File: config.mk
export PLATFORM = ihp-sg13g2
export DESIGN_NAME = dpu_sequencer
export DESIGN_NICKNAME = d
export VERILOG_FILES = /design/src/rtl/dpu_sequencer.sv
export SDC_FILE = /design/constraint.sdc
export NUM_CORES = 1
export LEC_CHECK = 0
export ABC_AREA = 1
export BUFFER_PORTS_ARGS = -buffer_cell sg13g2_buf_2
export CAP_MARGIN = 10
export CORE_AREA = 20 20 131 112
export DETAILED_ROUTE_END_ITERATION = 12
export DIE_AREA = 0 0 151 132
export PLACE_DENSITY = 0.65
export SYNTH_ARGS = -nofsm -noshare
export SYNTH_HDL_FRONTEND = slang
export SYNTH_SLANG_ARGS = --single-unit
export TNS_END_PERCENT = 50
File: constraint.sdc
create_clock -name clk -period 1.37 [get_ports clk]
set_clock_uncertainty 0.15 [all_clocks]
set_input_delay 0.137 -clock clk [delete_from_list [all_inputs] [get_ports clk]]
set_output_delay 0.137 -clock clk [all_outputs]
set_load 0.1 [all_outputs]
File: src/rtl/dpu_sequencer.sv
`default_nettype none
// ============================================================================
//  Module   : dpu_sequencer
//  Brief    : Micro-sequencer for the CCU datapath unit. Fetches 16-bit
//             micro-instructions over a req/ack port, issues one DPU op per
//             EXEC cycle, branches on DPU condition codes and handshakes the
//             video-out strobe with a bounded wait.
//  Options  : DPU_SEQ_BRANCH_EN - when defined, op 10 is a conditional
//             branch on cc; otherwise op 10 is a NOP and cc is ignored.
//  Revision : 1.0 - initial release
// ============================================================================
module dpu_sequencer #(
  parameter int PC_W        = 8,
  parameter int START_ADDR  = 0,
  parameter int VID_TIMEOUT = 255
) (
  input  logic            clk,
  input  logic            rst_n,
  input  logic            start,
  output logic            busy,
  output logic            halted,
  output logic            vidErr,
  output logic            imemReq,
  output logic [PC_W-1:0] imemAddr,
  input  logic            imemAck,
  input  logic [15:0]     imemData,
  output logic [3:0]      Abus,
  output logic [3:0]      Bbus,
  output logic [3:0]      Rbus,
  output logic [3:0]      n,
  output logic [7:0]      mData,
  input  logic [3:0]      cc,
  output logic            outEnable,
  input  logic            vidReady
);

  localparam logic [2:0] c_ST_IDLE  = 3'd0;
  localparam logic [2:0] c_ST_FETCH = 3'd1;
  localparam logic [2:0] c_ST_EXEC  = 3'd2;
  localparam logic [2:0] c_ST_VIDEO = 3'd3;
  localparam logic [2:0] c_ST_HALT  = 3'd4;

  localparam logic [3:0] c_OP_LDI  = 4'h8;
  localparam logic [3:0] c_OP_VID  = 4'h9;
  localparam logic [3:0] c_OP_BR   = 4'hA;
  localparam logic [3:0] c_OP_NOP  = 4'hE;
  localparam logic [3:0] c_OP_HALT = 4'hF;

  // Counter only has to reach VID_TIMEOUT-1 (the last allowed VIDEO cycle).
  localparam int               c_CNT_W    = (VID_TIMEOUT < 2) ? 1 : $clog2(VID_TIMEOUT);
  localparam logic [c_CNT_W-1:0] c_VID_LAST = c_CNT_W'(VID_TIMEOUT - 1);
  localparam logic [PC_W-1:0]  c_PC_START = PC_W'(START_ADDR);
  localparam logic [PC_W-1:0]  c_PC_ONE   = PC_W'(1);

  logic [2:0]         r_state;
  logic [2:0]         w_state_nxt;
  logic [PC_W-1:0]    r_pc;
  logic [PC_W-1:0]    w_pc_nxt;
  logic [15:0]        r_instr;
  logic [3:0]         r_n;
  logic [3:0]         r_a;
  logic [3:0]         r_b;
  logic [3:0]         r_r;
  logic [7:0]         r_m;
  logic [c_CNT_W-1:0] r_vcnt;
  logic               r_vid_err;
  logic [3:0]         w_op;
  logic               w_fetch_done;
  logic               w_start_ok;
  logic               w_vid_tmo;
  logic               w_take;

  assign w_op         = r_instr[15:12];
  assign w_fetch_done = (r_state == c_ST_FETCH) && imemAck;
  assign w_start_ok   = start && ((r_state == c_ST_IDLE) || (r_state == c_ST_HALT));
  assign w_vid_tmo    = (r_vcnt == c_VID_LAST);

`ifdef DPU_SEQ_BRANCH_EN
  // Branch when the selected condition bit equals the wanted polarity.
  assign w_take = (w_op == c_OP_BR) && (cc[r_instr[9:8]] == r_instr[10]);
  logic w_unused_bits;
  assign w_unused_bits = r_instr[11];
`else
  assign w_take = 1'b0;
  logic w_unused_bits;
  assign w_unused_bits = ^{cc, r_instr[11:0]};
`endif

  // State register.
  always_ff @(posedge clk or negedge rst_n) begin
    if (!rst_n) r_state <= c_ST_IDLE;
    else        r_state <= w_state_nxt;
  end

  // Next-state logic.
  always_comb begin
    w_state_nxt = r_state;
    case (r_state)
      c_ST_IDLE:  if (start) w_state_nxt = c_ST_FETCH;
      c_ST_FETCH: if (imemAck) w_state_nxt = c_ST_EXEC;
      c_ST_EXEC: begin
        if (w_op == c_OP_VID)       w_state_nxt = c_ST_VIDEO;
        else if (w_op == c_OP_HALT) w_state_nxt = c_ST_HALT;
        else                        w_state_nxt = c_ST_FETCH;
      end
      c_ST_VIDEO: if (vidReady || w_vid_tmo) w_state_nxt = c_ST_FETCH;
      c_ST_HALT:  if (start) w_state_nxt = c_ST_FETCH;
      default:    w_state_nxt = c_ST_IDLE;
    endcase
  end

  // State-decoded status and handshake outputs.
  always_comb begin
    busy      = 1'b1;
    halted    = 1'b0;
    imemReq   = 1'b0;
    outEnable = 1'b0;
    case (r_state)
      c_ST_IDLE:  busy = 1'b0;
      c_ST_HALT: begin
        busy   = 1'b0;
        halted = 1'b1;
      end
      c_ST_FETCH: imemReq   = 1'b1;
      c_ST_VIDEO: outEnable = 1'b1;
      default:    busy      = 1'b1;
    endcase
  end

  // Program counter update: restart, branch, hold on halt, else increment.
  always_comb begin
    w_pc_nxt = r_pc;
    if (w_start_ok) begin
      w_pc_nxt = c_PC_START;
    end else if (r_state == c_ST_EXEC) begin
      if (w_take)                 w_pc_nxt = PC_W'(r_instr[7:0]);
      else if (w_op != c_OP_HALT) w_pc_nxt = r_pc + c_PC_ONE;
    end
  end

  // Program counter register.
  always_ff @(posedge clk or negedge rst_n) begin
    if (!rst_n) r_pc <= c_PC_START;
    else        r_pc <= w_pc_nxt;
  end

  // Latch the instruction on the acknowledged fetch cycle.
  always_ff @(posedge clk or negedge rst_n) begin
    if (!rst_n)            r_instr <= 16'h0000;
    else if (w_fetch_done) r_instr <= imemData;
  end

  // DPU controls are decoded straight from imemData so they are registered
  // and valid exactly during EXEC; selects and load data hold otherwise.
  always_ff @(posedge clk or negedge rst_n) begin
    if (!rst_n) begin
      r_n <= c_OP_NOP;
      r_a <= 4'h0;
      r_b <= 4'h0;
      r_r <= 4'h0;
      r_m <= 8'h00;
    end else begin
      r_n <= c_OP_NOP;
      if (w_fetch_done) begin
        if (!imemData[15]) begin
          r_n <= imemData[15:12];
          r_r <= imemData[11:8];
          r_a <= imemData[7:4];
          r_b <= imemData[3:0];
        end else if (imemData[15:12] == c_OP_LDI) begin
          r_n <= c_OP_LDI;
          r_r <= imemData[11:8];
          r_m <= imemData[7:0];
        end
      end
    end
  end

  // VIDEO cycle counter and sticky timeout flag (acceptance beats timeout).
  always_ff @(posedge clk or negedge rst_n) begin
    if (!rst_n) begin
      r_vcnt    <= '0;
      r_vid_err <= 1'b0;
    end else begin
      if (r_state == c_ST_VIDEO) r_vcnt <= r_vcnt + c_CNT_W'(1);
      else                       r_vcnt <= '0;
      if (w_start_ok)
        r_vid_err <= 1'b0;
      else if ((r_state == c_ST_VIDEO) && !vidReady && w_vid_tmo)
        r_vid_err <= 1'b1;
    end
  end

  assign imemAddr = r_pc;
  assign n        = r_n;
  assign Abus     = r_a;
  assign Bbus     = r_b;
  assign Rbus     = r_r;
  assign mData    = r_m;
  assign vidErr   = r_vid_err;

endmodule
`default_nettype wire

==> results of run 1 <==
==> metal layers <==
layer   up-vias  global-route usage (%)
Metal1      990                       -
Metal2      702                   11.58
Metal3       16                   8.784
Metal4        0                       0
Metal5        -                       0
==> through the flow <==
step	util (%)	setup WS, ns	total power [mW]	TNS, ns	hold WS [ns]
after floorplan	-	-0.2749	4.451	-6.376	0.04285
after global placement	46.11	0.1847	4.924	0	0.1165
after detailed placement	46.11	0.1672	4.946	0	0.1155
after CTS	51.06	0.05420	5.586	0	0.04082
after global routing	51.25	0.01510	5.819	0	0.06859
final	51.25	0.1232	5.560	0	0.05141
==> registers in the layout (all words and copies together), names as in the netlist <==
signal	flops
Bbus	4
r_instr	4
Abus	4
Rbus	4
imemAddr	8
r_vcnt	8
n	4
mData	8
r_state	3
vidErr	1
==> power breakdown <==
part / internal, mW / total, mW / switching, mW
Clock: 0.299 / 0.603 / 0.304
Combinational: 0.491 / 2.26 / 1.77
Sequential: 2.52 / 2.70 / 0.181
Total: 3.31 / 5.56 / 2.25
==> cells by family (layout without fill, tap and decap cells) <==
logic type	after synthesis	after routing	synth area share (%)
compound gates	27	27	6.398
buf+inv	38	141	6.256
simple gates	125	125	25.92
flops	48	48	61.42
==> area by class of cell <==
cell class | count | area, µm² | area share, %
clock buffer | 16 | 181.4 | 3.689
inverter | 35 | 203.2 | 4.131
multi-input combinational | 152 | 1241 | 25.23
sequential | 48 | 2353 | 47.84
timing repair buffer | 90 | 939.9 | 19.11
==> worst reg2reg max path, delay by kind of cell, from the launching register on <==
family                 cells  stage delay (ns)
AND/OR/NAND/NOR            3             0.38
buffers and inverters      2             0.23
flip-flops                 1             0.21
AO/OA/AOI/OAI              1             0.10
==> repair_timing <==
action,CTS,global route
setup endpoints to repair,0,2
hold buffers,18,0
endpoints found under the hold margin,31,0
gates resized for setup,0,3
==> synthesized netlist by cell type (2+ instances only) <==
cell type	count	area [µm²]
and2_1	2	18.14
nand3_1	7	63.50
nand4_1	2	21.77
nor3_1	11	99.79
o21ai_1	21	190.5
nor2b_1	7	63.50
buf_4	2	29.03
nand2_1	56	406.4
inv_1	32	174.2
dfrbpq_1	48	2351
nand2_2	3	32.66
inv_4	2	21.77
nor2_1	33	239.5
a21oi_1	6	54.43
==> how the worst max path moves through the flow <==
stage                       from           to  cells after the start
floorplan             r_state[0]      Rbus[0]                      9
global placement      r_state[2]  imemAddr[1]                      7
detailed placement    r_state[0]      Abus[3]                      7
CTS                   r_state[2]    outEnable                      4
global route          r_state[2]    outEnable                      4
finish              imemData[15]     mData[3]                      7
==> impl_metrics.ini, run 1 <==
[global_route]
grt_max_degree = 9
grtUsageTotal_pct = 5.030
antenna_found_initial = 0
grt_overflow = 0
grt_pass1_vias = 1783
grt_pass1_wl_um = 10990

[layout]
nFillCells = 537
final_area_mm2 = 0.004919
drive_gt1_share_pct = 23.17
nets = 361
most-common-layout-cells = 59 x buf_2, 56 x nand2_1, 47 x dfrbpq_1
finalNonFillerCells = 341
antenna_cells = 0
layout_commonest_cell = buf_2
syn_to_final_growth_pct = 28.48

[die]
die_area_mm2 = 0.01993
placementRows = 23
dieWidth_um = 151
coreArea_mm2 = 0.009598
start_util_pct = 39.89
ioPinCount = 62
tap_cells = 0
die_h_um = 132

[setup_path]
r2r-start = r_state[1]
arrival_ns = 1.19
path_delay_family = buffers and inverters
rr_endpoint = Abus[0]
cp_num_buf_inv = 4
reg2reg_depth = 6
max_stage_delay_ns = 0.35
critPathCaptureType = flop
startpoint_type = primary input
path_cells = dlygate4sd3_1 > buf_2 > inv_1 > nor4_1 > nand2_2 > buf_1 > o21ai_1
cp.required_ns = 1.31
cp_max_fo = 8
critPathSlowestCell = dlygate4sd3_1
r2r_slack_ns = 0.18
worstSetupPathType = primary input to flop

[min_path]
min_path_type = primary input to flop
min_path_cells = 5
holdCritStartpoint = imemAck
whs_endpoint = r_state[1]

[placement]
gp_congestion = 0.5400
dp_hpwl_um = 5435
portBuffers = 57
placed_cells = 307
place_area_mm2 = 0.004425

[detailed_routing]
drtIter0Drc = 92
drc = 0
drt_wl_total_um = 7091
viasPerCell = 5.009
maxUsedRoutingLayer = Metal4
num_vias = 1708
first_pass_iters = 4
wl_metal3_um = 3368
wl_per_cell_um = 20.79
ant_nets = 0
wl_metal2_um = 3644
dr_wl_metal4_um = 78

[synthesis]
syn_nets = 263
ys_warn_count = 1
synth_seq_cells = 48
synth_area_per_cell_um2 = 16.09
synth_ff_type = dfrbpq_1
postSynthCellCount = 238
seq_area_frac_synth_pct = 61.42
synth_area_mm2 = 0.003828
synth_cell_types = 20

[timing]
setup_viol = 0
rsz0062_at_grt = false
period_share_pct = 91.00
drv_slew = 0
finalHoldViolations = 0
fmax_mhz = 802.1
maxSlewHeadroom_pct = 89.55
drv_fanout = 0
worst_pin_slew_ns = 0.2621
period_needed_ns = 1.247

[clock_network]
cts.clk_slew.worst_paths_ns = 0.05
postCtsSetupBuffers = 0
cts_buffers = 9
tritoncts = done
cts_root_buffer = buf_4
cts.sinks = 48
clock_latency_ns = 0.23
cts.path.max_buffers = 2
cts_max_level = 3

[power_and_ir_drop]
leakage_nw = 324.0
power.density_mw_per_mm2 = 1130
peakVddDrop_v = 0.008249

[outcome]
status = finished clean

[flow_run]
cap_violations = 0
Power figures use the tool's default switching activity.
==> run 2, diff against run 1 <==
--- a/config.mk
+++ b/config.mk
@@ -5,12 +5,11 @@
 export SDC_FILE = /design/constraint.sdc
 export NUM_CORES = 1
 export LEC_CHECK = 0
-export ABC_AREA = 1
 export BUFFER_PORTS_ARGS = -buffer_cell sg13g2_buf_2
 export CAP_MARGIN = 10
-export CORE_AREA = 20 20 131 112
+export CORE_AREA = 20 20 130 112
 export DETAILED_ROUTE_END_ITERATION = 12
-export DIE_AREA = 0 0 151 132
+export DIE_AREA = 0 0 150 132
 export PLACE_DENSITY = 0.65
 export SYNTH_ARGS = -nofsm -noshare
 export SYNTH_HDL_FRONTEND = slang
==> run 2 against run 1 <==
First-iteration DRC count is 39% lower; sequential power hardly changed; hold slack better by 0.019 ns; worst setup slack worse by 0.0024 ns; sequential cell count stayed put; design area is 0.55% lower; sequential share of layout area is 0.30 points higher; synthesized cell count is 26% lower; combinational power hardly changed; global-route usage is 0.25 points lower; via count is 10% lower; routed wire length is 3.3% lower; critical endpoint is now outEnable; highest routed layer unchanged.
==> impl_metrics.ini, run 2 <==
[die]
coreArea_mm2 = 0.009515
dieWidth_um = 150
die_h_um = 132
start_util_pct = 39.78
ioPinCount = 62
tap_cells = 0
die_area_mm2 = 0.01980
placementRows = 23

[detailed_routing]
num_vias = 1535
drtIter0Drc = 56
wl_per_cell_um = 24.41
ant_nets = 0
drc = 0
drt_wl_total_um = 6860
viasPerCell = 5.463
first_pass_iters = 4

[synthesis]
ys_warn_count = 1
synth.mux.area_fraction_pct = 11.70
synth_xor_area_share_pct = 3.452
yosysMostFrequentCell = dfrbpq_1
synth_comb_area_leader = simple AND/OR/NAND/NOR gates
synth_area_per_cell_um2 = 21.63
synth_area_mm2 = 0.003785
synth_ff_type = dfrbpq_1
synth_cell_types = 30
synth_seq_cells = 48
synth_compound_area_share_pct = 5.223
synth_area_leaders = dfrbpq_1 62%, mux2_1 9.6%, nor2_1 2.7%
ys_top_cells_by_count = 48 x dfrbpq_1, 20 x mux2_1, 14 x nor2_1
seq_area_frac_synth_pct = 62.13
syn_nets = 200
synth_top_cell_area_share_pct = 62.13
yosys.area.top_type = dfrbpq_1
yosys.area_share.simple_pct = 14.24
postSynthCellCount = 175

[power_and_ir_drop]
leakage_nw = 319.8
power.density_mw_per_mm2 = 1136
finalPower_mw = 5.556
peakVddDrop_v = 0.009671

[setup_path]
worstSetupPathType = flop to primary output
path_cells = nor2b_2 > nand2_1 > inv_1 > buf_4
r2r_slack_ns = 0.14
arrival_ns = 0.96
max_stage_delay_ns = 0.23
cp_max_fo = 7
startpoint_type = flop
cp.required_ns = 1.08
critPathSlowestCell = dfrbpq_2
crit_cells = 4
path_delay_family = simple AND/OR/NAND/NOR gates
reg2reg_depth = 5
critPathCaptureType = primary output
cp_num_buf_inv = 2

[global_route]
grtUsageTotal_pct = 4.781
grt_pass1_wl_um = 10430
antenna_found_initial = 0
grt_pass1_vias = 1644
grt_overflow = 0
grt_max_degree = 9

[min_path]
min_path_cells = 4
min_path_type = primary input to flop

[clock_network]
cts.sinks = 48
cts_max_level = 3
cts_root_buffer = buf_4
cts.path.max_buffers = 2
cts.clk_slew.worst_paths_ns = 0.05
clock_latency_ns = 0.23
tritoncts = done
cts_buffers = 9

[timing]
period_share_pct = 91.18
drv_slew = 0
drv_fanout = 0
worst_pin_slew_ns = 0.3654
fmax_mhz = 800.5
period_needed_ns = 1.249
setup_total_negative_slack_ns = 0
setup_slack_ns = 0.1208
rsz0062_at_grt = false
finalHoldViolations = 0
setup_viol = 0
maxSlewHeadroom_pct = 85.43

[layout]
nets = 301
layout_commonest_cell = buf_2
final_area_mm2 = 0.004892
syn_to_final_growth_pct = 29.24
antenna_cells = 0
drive_gt1_share_pct = 28.47
most-common-layout-cells = 60 x buf_2, 46 x dfrbpq_1, 23 x buf_1

[placement]
place_area_mm2 = 0.004376
portBuffers = 57
gp_congestion = 0.4879
post-place-ws_ns = 0.1661
dp_hpwl_um = 5154

[flow_run]
cap_violations = 0

[outcome]
status = finished clean
## run 2: kinds of logic (layout without fill, tap and decap cells)
| family | after synthesis | in the layout |
|---|---|---|
| AO/OA/AOI/OAI | 21 | 21 |
| XOR/XNOR | 9 | 9 |
| buffers and inverters | 17 | 123 |
| flip-flops | 48 | 48 |
| multiplexers | 24 | 24 |
| AND/OR/NAND/NOR | 56 | 56 |
## run 2: worst paths after layout
path | start | end
worst max register to register | r_state[1] | imemAddr[5]
worst min-delay path | imemAck | r_state[0]
min in group asynchronous | rst_n | Bbus[3]
worst max-delay path | r_state[1] | outEnable
worst min register to register | vidErr | vidErr
max in group asynchronous | rst_n | imemAddr[6]
## run 2: cell type report
| cell class | instances | area (µm²) |
|---|---|---|
| Inverter | 11 | 59.88 |
| Timing Repair Buffer | 96 | 985.2 |
| Multi-Input combinational cell | 110 | 1310 |
| Sequential cell | 48 | 2355 |
| Fill cell | 540 | 4623 |
| Clock buffer | 16 | 181.4 |
## run 2: worst register-to-register path: stages, from the launching register on
cell      delay, ns
dfrbpq_2       0.23
nor2b_2        0.17
nand3_1        0.14
buf_1          0.17
or3_1          0.17
a21oi_1        0.06
## run 2: routing by layer
metal,track usage (%),vias to the layer above,routed length (µm)
Metal2,11.64,676,3859
Metal1,-,851,-
Metal4,0,0,33
Metal5,0,-,0
Metal3,7.862,8,2967
## run 2: report_power, final
group	total (mW)	internal, mW	switching, mW
registers	2.70	2.51	0.191
clock network	0.599	0.299	0.300
logic	2.26	0.585	1.67
total	5.56	3.39	2.16
## run 2: what timing repair did
item | CTS | global route
gates resized for setup | 2 | 1
pin swaps | 0 | 0
setup endpoints to repair | 1 | 1
endpoints found under the hold margin | 31 | 0
hold buffers | 19 | 0
setup buffers | 0 | 3
## run 2: per-stage QoR
stage               utilization, %  std cells  hold slack [ns]
floorplan                        -        175          0.06470
global placement             46.00        244           0.1308
detailed placement           46.00        244           0.1354
CTS                          51.16        278          0.05957
global route                 51.41        281          0.06431
finish                       51.41        281          0.07061
